$ cat src/rtl/rib_timer_if.sv
// rib_timer_if: RIB slave-port signals between the interconnect and the timer
interface rib_timer_if;
    logic [31:0] addr_i;
    logic [31:0] data_i;
    logic        we_i;
    logic [31:0] data_o;
    logic        int_sig_o;

    modport master (output addr_i, data_i, we_i, input data_o, int_sig_o);
    modport slave  (input addr_i, data_i, we_i, output data_o, int_sig_o);
endinterface

$ cat src/rtl/rib_timer.sv
// rib_timer: RIB slave timer/compare peripheral with prescaler, one-shot/periodic mode and level interrupt
module rib_timer #(
    parameter int          PRESC_W   = 16,
    parameter logic [31:0] VALUE_RST = 32'hFFFF_FFFF
) (
    input logic       clk,
    input logic       rst,
    rib_timer_if.slave bus
);
    logic               en, ie, auto_rl, pend;
    logic [PRESC_W-1:0] presc, pre;
    logic [31:0]        value, count;
    logic [5:0]         off;
    logic               wr_ctrl, wr_presc, wr_value, wr_count;
    logic               tick, match;
    logic               unused_addr;

    assign off         = bus.addr_i[7:2];
    assign unused_addr = ^{bus.addr_i[31:8], bus.addr_i[1:0]};
    assign wr_ctrl     = bus.we_i && off == 6'd0;
    assign wr_presc    = bus.we_i && off == 6'd1;
    assign wr_value    = bus.we_i && off == 6'd2;
    assign wr_count    = bus.we_i && off == 6'd3;
    assign tick        = en && pre == presc;
    assign match       = tick && count == value && !wr_count;
    assign bus.int_sig_o = pend & ie;

    // Register read mux; unmapped offsets read as zero
    always_comb begin
        bus.data_o = off == 6'd0 ? {28'h0, pend, auto_rl, ie, en} :
                     off == 6'd1 ? 32'(presc) :
                     off == 6'd2 ? value :
                     off == 6'd3 ? count : 32'h0;
    end

    // Counting runs first; software writes later in the block override it, except a PEND set beats W1C
    always_ff @(posedge clk) begin
        if (rst) begin
            en      <= 1'b0;
            ie      <= 1'b0;
            auto_rl <= 1'b0;
            pend    <= 1'b0;
            presc   <= '0;
            pre     <= '0;
            value   <= VALUE_RST;
            count   <= '0;
        end else begin
            if (en) pre <= tick ? '0 : pre + PRESC_W'(1);
            if (tick) count <= count == value ? 32'h0 : count + 32'd1;
            if (match && !auto_rl) en <= 1'b0;
            pend <= match | (pend & ~(wr_ctrl & bus.data_i[3]));
            if (wr_ctrl) begin
                en      <= bus.data_i[0];
                ie      <= bus.data_i[1];
                auto_rl <= bus.data_i[2];
                if (!bus.data_i[0]) pre <= '0;
            end
            if (wr_presc) begin
                presc <= bus.data_i[PRESC_W-1:0];
                pre   <= '0;
            end
            if (wr_value) value <= bus.data_i;
            if (wr_count) begin
                count <= bus.data_i;
                pre   <= '0;
            end
        end
    end
endmodule

$ cat src/flat_wrapper.sv
// flat-port wrapper written by rule: the top's interface ports become plain ports
module rib_timer_flat 
#(
    parameter int          PRESC_W   = 16,
    parameter logic [31:0] VALUE_RST = 32'hFFFF_FFFF
)
  (clk, rst, bus_addr_i, bus_data_i, bus_we_i, bus_data_o, bus_int_sig_o);
  rib_timer_if bus_i ();
  input logic clk;
  input logic rst;
  input wire logic [$bits(bus_i.addr_i)-1:0] bus_addr_i;
  input wire logic [$bits(bus_i.data_i)-1:0] bus_data_i;
  input wire logic [$bits(bus_i.we_i)-1:0] bus_we_i;
  output wire logic [$bits(bus_i.data_o)-1:0] bus_data_o;
  output wire logic [$bits(bus_i.int_sig_o)-1:0] bus_int_sig_o;
  assign bus_i.addr_i = bus_addr_i;
  assign bus_i.data_i = bus_data_i;
  assign bus_i.we_i = bus_we_i;
  assign bus_data_o = bus_i.data_o;
  assign bus_int_sig_o = bus_i.int_sig_o;
  rib_timer #(.PRESC_W(PRESC_W), .VALUE_RST(VALUE_RST)) u_core (.clk(clk), .rst(rst), .bus(bus_i));
endmodule
$ cat config.mk
export PLATFORM = asap7
export DESIGN_NAME = rib_timer_flat
export DESIGN_NICKNAME = d
export VERILOG_FILES = /design/src/rtl/rib_timer_if.sv /design/src/rtl/rib_timer.sv /design/src/flat_wrapper.sv
export SDC_FILE = /design/constraint.sdc
export NUM_CORES = 1
export LEC_CHECK = 0
export ABC_CLOCK_PERIOD_IN_PS = 340
export BUFFER_PORTS_ARGS = -buffer_cell BUFx2_ASAP7_75t_R
export CORE_MARGIN = 1
export CORE_UTILIZATION = 35
export CORNER = TC
export DETAILED_ROUTE_END_ITERATION = 7
export PLACE_DENSITY = 0.55
export SKIP_LAST_GASP = 1
export SYNTH_ARGS = -nofsm -noshare
export SYNTH_HDL_FRONTEND = slang
export SYNTH_SLANG_ARGS = --single-unit
$ cat constraint.sdc
# times in ps, capacitances in fF
create_clock -name clk -period 340 [get_ports clk]
set_input_delay 68 -clock clk [delete_from_list [all_inputs] [get_ports clk]]
set_output_delay 68 -clock clk [all_outputs]
set_load 1 [all_outputs]
# After elaboration in Yosys (flattened, before gate mapping)
# Index checks and enable logic that the tools add are counted.
dict set report word_totals {
  reg_bits 100
  latch_bits 0
  ramBits 0
  romBits 0
  in_bits 67
  output_inout_bits 33
  word_cells 47
  memories 0
}
dict set report classes {
  addsub 2
  n_mul 0
  div 0
  n_lt_le_gt_ge 0
  eq_ne 5
  shift 0
  mux 13
  n_bitwise 5
  reduce_logical 14
}
# op count
set op_table {}
lappend op_table {{$mux W32} 7}
lappend op_table {{$mux W16} 4}
lappend op_table {{$add A32 B1 Y32 const B} 1}
lappend op_table {{$eq A32 B32 Y1} 1}
lappend op_table {{$add A16 B1 Y16 const B} 1}
lappend op_table {{$eq A16 B16 Y1} 1}
lappend op_table {{$eq A6 B2 Y1 const B} 2}
lappend op_table {{$logic_and A1 B1 Y1} 8}
lappend op_table {{$eq A6 B1 Y1 const B} 1}
lappend op_table {{$logic_not A6 Y1} 1}
lappend op_table {{$reduce_bool A2 Y1} 2}
lappend op_table {{$and A1 B1 Y1} 3}
lappend op_table {{$reduce_or A3 Y1} 1}
lappend op_table {{$logic_not A1 Y1} 2}
lappend op_table {{$mux W1} 2}
lappend op_table {{$not A1 Y1} 1}
lappend op_table {{$or A1 B1 Y1} 1}

# Longest topological paths before layout
# Gate-level depths: netlist (run 1).
dict set report logic_depth {
  depth_word 7
  mapped_depth 8
  mapped_depth_nobuf 6
}

# Worst setup path before layout (run 1)
# No wires, ideal clock.
dict set report synth_timing {
  path_type {register to register}
  startpoint {register u_core.pre[2]}
  endpoint {register u_core.pre[15]}
  setup_ps 17.3
  arrival_ps 349.5
  t_required_ps 322.7
  slack_ps -26.8
  path_stages_with_launch 7
  path_buffers 0
  synth_period_minus_slack_ps 366.8
  path_cell_list {DFFHQNx1 > OR5x1 > OR5x1 > OR4x1 > OR5x1 > XOR2x2 > AND2x2}
}
dict set report synth_between {
  elab_chain_len 6
  word_cells_on_any_way 7
  cone_classes {1 x add/sub; 1 x eq/ne; 4 x mux; 1 x reduce/logical}
}
# element line
set synth_lines {}
lappend synth_lines {{start: declaration} rib_timer.sv:11} ;# logic [PRESC_W-1:0] presc, pre;
lappend synth_lines {{start signal: assignment} rib_timer.sv:48} ;# if (en) pre <= tick ? '0 : pre + PRESC_W'(1);
lappend synth_lines {{branches (longest 2 deep; another with $add A16 B1 Y16)} n/a}
lappend synth_lines {{$mux W16 * (2 in series)} rib_timer.sv:48}
lappend synth_lines {{$mux W16} rib_timer.sv:56} ;# if (!bus.data_i[0]) pre <= '0;
lappend synth_lines {{$mux W16 *} rib_timer.sv:52} ;# if (wr_ctrl) begin
# Every way passes the cells marked *.
# A chain may end at the register's enable or synchronous reset.

# Final worst setup path (run 1)
dict set report layout_timing {
  startpoint {input port bus_addr_i[6]}
  endpoint {output port bus_data_o[21]}
}
dict set report layout_between {
  elab_chain_len 5
  word_cells_on_any_way 8
  cone_classes {3 x eq/ne; 4 x mux; 1 x reduce/logical}
}
# element line
set layout_lines {}
lappend layout_lines {{start: declaration} flat_wrapper.sv:11} ;# input wire logic [$bits(bus_i.addr_i)-1:0] bus_addr_i;
lappend layout_lines {{$eq A6 B2 Y1} rib_timer.sv:33} ;# off == 6'd3 ? count : 32'h0;
lappend layout_lines {{$mux W32} rib_timer.sv:33}
lappend layout_lines {{$mux W32} rib_timer.sv:32} ;# off == 6'd2 ? value :
lappend layout_lines {{$mux W32} rib_timer.sv:31} ;# off == 6'd1 ? 32'(presc) :
lappend layout_lines {{$mux W32 *} rib_timer.sv:30} ;# bus.data_o = off == 6'd0 ? {28'h0, pend, auto_rl, ie, en} :
lappend layout_lines {{end: declaration} flat_wrapper.sv:14} ;# output wire logic [$bits(bus_i.data_o)-1:0] bus_data_o;
# Every way passes the cells marked *; elsewhere a longest branch is shown, timed or not.

==> tab_implementation.tex, run 1 <==
\begin{tabular}{lr}
\hline
Metric & Value \\
\hline
\multicolumn{2}{l}{\textbf{Place}} \\
Routability cong. & approximately 0.57 \\
Total of buffers placed on input and output ports & 73 \\
Setup slack at placement & -3.777 ps \\
Cell Area, Placed & around 110 um\^{}2 \\
Final HPWL DP & 1737 um \\
\multicolumn{2}{l}{\textbf{Global routing}} \\
Largest net degree at the start of global routing & 39 \\
Wire length of the first global-routing pass & 3530 um \\
Tot GR Track Use & 8.174\% \\
Via count of the first global-routing pass & 6691 \\
Global route overflow & 0 \\
\multicolumn{2}{l}{\textbf{Synth}} \\
Mean instance size in the synthesized netlist & 0.1278 um\^{}2 \\
Most frequently used cell type in the post-synthesis netlist & DFFHQNx1\_ASAP7\_75t\_R \\
Dominant register cell in the synthesized netlist & DFFHQNx1\_ASAP7\_75t\_R \\
Netlist cell types & 31 \\
Cells after Synth & 725 \\
Top post-synthesis cells by area & DFFHQNx1\_ASAP7\_75t\_R 31\%, NAND2x1\_ASAP7\_75t\_R 6.9\%, XNOR2x2\_ASAP7\_75t\_R 6.1\% \\
Number of nets produced by synthesis & 792 \\
Async S/R FF share, synth & 0\% \\
Synthesized area & 92.69 um\^{}2 \\
Most common library cells after synthesis & 100 x DFFHQNx1\_ASAP7\_75t\_R, 73 x BUFx2\_ASAP7\_75t\_R, 73 x NAND2x1\_ASAP7\_75t\_R \\
Sequential fraction of the synthesis area & 31.46\% \\
Yosys warns & 1 \\
Synthesized flop and latch total & 100 \\
Post-synthesis cell type with the largest combined area & DFFHQNx1\_ASAP7\_75t\_R \\
Fraction of synthesized cell area taken by the top area cell type & roughly a third \\
\multicolumn{2}{l}{\textbf{Finish}} \\
Share of cells above drive strength 1 & 42.62\% \\
Layout Area Growth over Synthesis & 15.87\% \\
\# nets final & 896 \\
Fill cell total of the finished layout & 1306 \\
Post-route cell area & 107.4 um\^{}2 \\
Antenna diode count & 0 \\
\multicolumn{2}{l}{\textbf{Routing}} \\
Number of detailed-route iterations in the first pass & 4 \\
Final routed wire length divided by cell count & between 2 and 2.5 um \\
Drt initial violations & 138 \\
Count of vias placed by the detailed router & around 7100 \\
Vias/cell & about 7.5 \\
Number of routed nets with antenna violations & 0 \\
DRC errors left & 0 \\
Wire length reported by the detailed router & roughly 2300 um \\
\multicolumn{2}{l}{\textbf{Timing}} \\
Peak clock frequency supported by timing & 2971 MHz \\
Worst Skew & 4.885 ps \\
Worst Tran Pin Value & 119.5 ps \\
Hold Fails Final Rpt & 0 \\
Unrepaired setup endpoints after global routing & yes \\
Final critical-path share of the clock period & 99.01\% \\
Clock period minus worst slack & $\sim$340 ps \\
Minimum setup slack in the final design & 3.365 ps \\
Max transition margin & 62.64\% \\
Total setup violations reported at the end of the flow & 0 \\
Final Max Slew Viols & 0 \\
Worst hold margin & 30.34 ps \\
\multicolumn{2}{l}{\textbf{Worst setup path}} \\
Critical Path Source Type & input port \\
Data arrival time at the worst-slack endpoint & between 200 and 300 ps \\
Crit. End Element & primary output \\
CP max FO & 8 \\
Kind of critical path & input port to primary output \\
Setup slack of the worst register-to-register path & 5 ps \\
Required @ worst endpoint & 272 ps \\
\multicolumn{2}{l}{\textbf{Power and ir drop}} \\
Max VDD drop & approximately 0.0028 V \\
Total power divided by cell area & 5761 nW/um\^{}2 \\
Leakage dissipation & 119.2 nW \\
\multicolumn{2}{l}{\textbf{Min path}} \\
Min-Delay Path Class & input port to flop \\
\multicolumn{2}{l}{\textbf{Die}} \\
Die boundary height & 18.27 um \\
Die outline area & 333.9 um\^{}2 \\
Core region area & roughly 260 um\^{}2 \\
IO Count & 100 \\
Starting density of the core & a little over a third \\
Overall die width & 18.27 um \\
Number of standard-cell rows in the floorplan & 59 \\
\multicolumn{2}{l}{\textbf{Clock network}} \\
Clk buf depth & 2 \\
CTS Buf Count & 9 \\
TritonCTS clock tree & built \\
Root Buffer Master & BUFx4\_ASAP7\_75t\_R \\
H-tree level count & 3 \\
Number of sinks driven by the clock tree & 100 \\
Post-CTS clock slew at the launch and capture registers of the worst setup and hold paths & slightly below 30 ps \\
Clock insertion delay at the later pin of the skew report & between 60 and 70 ps \\
\multicolumn{2}{l}{\textbf{Job}} \\
Max-cap violations & 0 \\
\multicolumn{2}{l}{\textbf{Status}} \\
Result of the run & finished clean \\
\hline
\end{tabular}
==> through the flow <==
step,total power [mW],utilization (%),TNS (ps),instances
2_1_floorplan,0.4005,-,-19.08,725
3_3_place_gp,0.4221,40.70,-34.39,931
3_5_place_dp,0.4225,40.70,-27.34,931
4_1_cts,0.6194,41.42,0,947
5_1_grt,0.6319,41.62,-4.207,951
6_report,0.6188,41.62,0,951
==> worst max-delay path, stage by stage <==
cell                 delay [ps]
BUFx2_ASAP7_75t_R            18
OR4x1_ASAP7_75t_R            47
OR3x1_ASAP7_75t_R            42
BUFx6f_ASAP7_75t_R           26
BUFx6f_ASAP7_75t_R           24
OAI22x1_ASAP7_75t_R          14
BUFx2_ASAP7_75t_R            24
==> registers in the layout (all words and copies together), names as in the netlist <==
name and cells:
u_core.ie 1, u_core.auto_rl 1, u_core.presc 16, u_core.pend 1, u_core.pre 16, u_core.count 32, u_core.en 1, u_core.value 32
==> placed cells by master, fill, tap and decap left out, types with 2 or more instances in the layout <==
master	netlist	final
BUFx6f_ASAP7_75t_R	0	19
BUFx3_ASAP7_75t_R	1	73
BUFx10_ASAP7_75t_R	0	2
NOR2x1_ASAP7_75t_R	26	26
BUFx2_ASAP7_75t_R	73	74
OR3x1_ASAP7_75t_R	59	58
OAI21x1_ASAP7_75t_R	23	23
AOI21x1_ASAP7_75t_R	5	5
OA222x2_ASAP7_75t_R	4	4
DFFHQNx1_ASAP7_75t_R	100	100
AO32x1_ASAP7_75t_R	24	24
OA211x2_ASAP7_75t_R	27	27
INVx3_ASAP7_75t_R	0	3
NAND2x1_ASAP7_75t_R	73	73
BUFx4_ASAP7_75t_R	0	10
OR4x1_ASAP7_75t_R	21	20
XNOR2x2_ASAP7_75t_R	35	35
AND4x1_ASAP7_75t_R	10	10
NOR3x1_ASAP7_75t_R	3	3
AO221x1_ASAP7_75t_R	2	2
OR2x2_ASAP7_75t_R	13	13
INVx1_ASAP7_75t_R	14	13
OR5x1_ASAP7_75t_R	6	6
OA21x2_ASAP7_75t_R	7	7
AND3x1_ASAP7_75t_R	18	18
XOR2x2_ASAP7_75t_R	28	28
AO21x1_ASAP7_75t_R	64	64
OAI22x1_ASAP7_75t_R	30	30
AND2x2_ASAP7_75t_R	53	53
==> final timing paths <==
path,from,endpoint,depth (start not counted)
worst max-delay path,bus_addr_i[6],bus_data_o[21],7
worst min-delay path,bus_data_i[3],u_core.pend,3
worst max register to register,u_core.pre[8],u_core.count[11],7
worst min register to register,u_core.pre[13],u_core.pre[14],2
==> report_power, final <==
group | total (mW) | switching, mW | internal (mW)
sequential | 0.349 | 0.00166 | 0.347
clock | 0.211 | 0.122 | 0.0891
combinational | 0.0583 | 0.0321 | 0.0261
total | 0.619 | 0.156 | 0.463
==> repair_timing <==
item,CTS,global route
resized for setup,0,5
endpoints found under the setup margin,8,22
hold endpoints to repair,0,0
gates cloned,0,1
pin swaps,0,3
setup buffers,1,3
hold buffers,0,0
==> cells by family after synthesis <==
kind of cell	share of synthesized area [%]
AOI/OAI and AO/OA	23.12
buffers and inverters	6.623
and+or+nand+nor	27.70
xor gates and xnor gates	11.09
DFF	31.46
==> layer usage <==
| metal | wire length, um | track usage [%] |
|---|---|---|
| M2 | 948 | 19.11 |
| M3 | 1161 | 16.84 |
| M4 | 178 | 2.247 |
| M5 | 40 | 1.380 |
| M6 | 0 | 0 |
| M7 | 0 | 0 |
==> cell type report <==
type	count	area, um^2	share of cell area [%]
clock buffer	12	1.545	1.439
clock inverter	3	0.2187	0.2036
inverter	14	0.6269	0.5838
multi-input combinational	536	57.42	53.46
sequential	100	29.16	27.15
tap	118	3.441	3.204
timing repair buffer	168	14.99	13.96
(Power assumes the default switching activity.)
==> inputs of run 2 (changes only) <==
--- a/config.mk
+++ b/config.mk
@@ -11,6 +11,7 @@
 export CORE_UTILIZATION = 35
 export CORNER = TC
 export DETAILED_ROUTE_END_ITERATION = 7
+export GPL_TIMING_DRIVEN = 0
 export PLACE_DENSITY = 0.55
 export SKIP_LAST_GASP = 1
 export SYNTH_ARGS = -nofsm -noshare
==> run 2 against run 1 <==
  * The flow now finishes with violations (negative setup slack)
  * Total power fell by 1.8%
  * Worst hold slack lost 0.76 ps
  * Wire length is 11% higher
  * Combinational power increased by 5.7%
  * Utilization up 0.47 points
  * Final area increased by 1.1%
  * Via count is 3.4% higher
  * Clock skew increased by 2.0 ps
  * Largest power group unchanged
==> tab_implementation.tex, run 2 (synthesis results as in run 1) <==
\begin{tabular}{lr}
\hline
Metric & Value \\
\hline
\multicolumn{2}{l}{\textbf{Timing}} \\
Peak clock frequency supported by timing & 2907 MHz \\
Worst hold margin & 29.58 ps \\
Worst Tran Pin Value & about 85 ps \\
Max transition margin & around three quarters \\
Minimum setup slack in the final design & -4.050 ps \\
Hold Fails Final Rpt & 0 \\
Final Max Slew Viols & 0 \\
Total setup violations reported at the end of the flow & 12 \\
Worst Skew & a little under 7 ps \\
Clock period minus worst slack & 344.0 ps \\
Unrepaired setup endpoints after global routing & yes \\
Final critical-path share of the clock period & 101.2\% \\
\multicolumn{2}{l}{\textbf{Finish}} \\
Area taken by multi-input logic gates & 57.53 um\^{}2 \\
Layout Area Growth over Synthesis & 17.18\% \\
FF/Latch Area & a little under 30 um\^{}2 \\
Commonest non-fill, non-tap cells in the layout & 108 x BUFx2\_ASAP7\_75t\_R, 95 x DFFHQNx1\_ASAP7\_75t\_R, 73 x NAND2x1\_ASAP7\_75t\_R, 64 x AO21x1\_ASAP7\_75t\_R, 59 x OR3x1\_ASAP7\_75t\_R \\
Share of cells above drive strength 1 & 44.34\% \\
Final standard cell utilization of the core & a little over two fifths \\
Biggest regs & u\_core.count (32), u\_core.value (32) \\
Antenna diode count & 0 \\
Most common cell after layout, fill and taps aside & BUFx2\_ASAP7\_75t\_R \\
Fill cell total of the finished layout & 1359 \\
Post-route cell area & 108.6 um\^{}2 \\
\# nets final & 911 \\
\multicolumn{2}{l}{\textbf{Place}} \\
Cell Area, Placed & 101.5 um\^{}2 \\
Setup slack at placement & -69.23 ps \\
Total of buffers placed on input and output ports & 73 \\
Final HPWL DP & between 1500 and 2000 um \\
Routability cong. & 0.5655 \\
\multicolumn{2}{l}{\textbf{Global routing}} \\
Global route overflow & 0 \\
Via count of the first global-routing pass & 6476 \\
Tot GR Track Use & a little under a tenth \\
Largest net degree at the start of global routing & 17 \\
Wire length of the first global-routing pass & 3809 um \\
\multicolumn{2}{l}{\textbf{Worst setup path}} \\
Chain of cells forming the critical path & XOR2x2, OR4x1, OR4x1, OR4x2, BUFx6f, OA211x2, AO32x1 \\
Required @ worst endpoint & 405 ps \\
Data arrival time at the worst-slack endpoint & between 400 and 500 ps \\
Kind of critical path & flop to flop \\
Buffer and inverter count on the worst path & 1 \\
CP max FO & 10 \\
Crit. End Element & flop \\
Critical path's top delay family & simple AND/OR/NAND/NOR gates \\
Slowest cell delay on critical path & 71 ps \\
Dominant cell type by count on the critical path & OR4x1\_ASAP7\_75t\_R \\
Slowest library cell on the worst path & DFFHQNx1\_ASAP7\_75t\_R \\
Critical Path Source Type & flop \\
\multicolumn{2}{l}{\textbf{Clock network}} \\
Number of sinks driven by the clock tree & 100 \\
Post-CTS clock slew at the launch and capture registers of the worst setup and hold paths & 33 ps \\
H-tree level count & 3 \\
TritonCTS clock tree & built \\
Root Buffer Master & BUFx4\_ASAP7\_75t\_R \\
Hold-fix buffers, CTS & 0 \\
CTS Buf Count & 9 \\
Clk buf depth & 2 \\
Clock insertion delay at the later pin of the skew report & between 70 and 80 ps \\
\multicolumn{2}{l}{\textbf{Routing}} \\
Number of detailed-route iterations in the first pass & 4 \\
Final routed wire length divided by cell count & $\sim$2.7 um \\
Vias/cell & 7.608 \\
Number of routed nets with antenna violations & 0 \\
DRC errors left & 0 \\
Wire length reported by the detailed router & 2580 um \\
Drt initial violations & 216 \\
Count of vias placed by the detailed router & approximately 7300 \\
\multicolumn{2}{l}{\textbf{Job}} \\
Max-cap violations & 0 \\
\multicolumn{2}{l}{\textbf{Die}} \\
Number of standard-cell rows in the floorplan & between 50 and 60 \\
Die boundary height & 18.27 um \\
IO Count & 100 \\
Die outline area & between 300 and 400 um\^{}2 \\
Starting density of the core & 35.92\% \\
Overall die width & between 15 and 20 um \\
Core region area & 258.1 um\^{}2 \\
\multicolumn{2}{l}{\textbf{Status}} \\
Failing checks & negative setup slack \\
Result of the run & finished with violations \\
\multicolumn{2}{l}{\textbf{Min path}} \\
Min-Delay Path Class & input port to flop \\
\multicolumn{2}{l}{\textbf{Power and ir drop}} \\
Max VDD drop & 0.002611 V \\
Total power divided by cell area & between 5000 and 6000 nW/um\^{}2 \\
Total power draw & 0.6075 mW \\
Leakage dissipation & 120.7 nW \\
\hline
\end{tabular}
## run 2: cell types whose count changed in the layout (fill, tap and decap cells not counted), sizes merged
cell,change
BUF,+14
INV,+1
## run 2: through the flow
stage                     instances  setup TNS [ps]
after floorplan                 725          -19.08
after detailed placement        916           -3457
after global routing            966          -168.3
final                           966          -29.16
after CTS                       951          -12.78
after global placement          916           -3453
## run 2: timing repair
action,in CTS,in global routing
setup buffers,20,15
pin swaps,12,11
setup endpoints to repair,59,55
cloned,0,1
gates resized for setup,54,29
## run 2: worst reg2reg max path, stage delays in order, from the launching register on
cell and delay (ps):
DFFHQNx1_ASAP7_75t_R 71, XOR2x2_ASAP7_75t_R 36, OR4x1_ASAP7_75t_R 33, OR4x1_ASAP7_75t_R 44
OR4x2_ASAP7_75t_R 56, BUFx6f_ASAP7_75t_R 31, OA211x2_ASAP7_75t_R 39, AO32x1_ASAP7_75t_R 30
## run 2: metal layers
| layer | vias up | track usage, % | routed length [um] |
|---|---|---|---|
| M1 | 2800 | - | - |
| M2 | 4126 | 22.14 | 1083 |
| M3 | 379 | 18.63 | 1276 |
| M4 | 44 | 2.144 | 179 |
| M5 | 0 | 1.297 | 40 |
| M6 | 0 | 0 | 0 |
| M7 | - | 0 | 0 |
## run 2: area by class of cell
class | count | area share [%]
multi-input combinational | 536 | 52.97
clock inverter | 4 | 0.3759
sequential | 100 | 26.92
clock buffer | 11 | 1.061
tap | 118 | 3.168
buffer | 74 | 6.055
timing repair buffer | 109 | 8.874
inverter | 14 | 0.5773
## run 2: final timing paths
path,from,to,slack (ps),cells past startpoint
worst min register to register,u_core.pre[3],u_core.pre[3],70,2
worst max register to register,u_core.presc[9],u_core.count[26],-4,7
worst min-delay path,bus_data_i[4],u_core.presc[4],30,2
worst max-delay path,u_core.presc[9],u_core.count[26],-4,7
## run 2: power by group
group	switching, mW	total (mW)	internal, mW
clock	0.131	0.197	0.0662
sequential	0.00168	0.349	0.347
combinational	0.0338	0.0616	0.0277
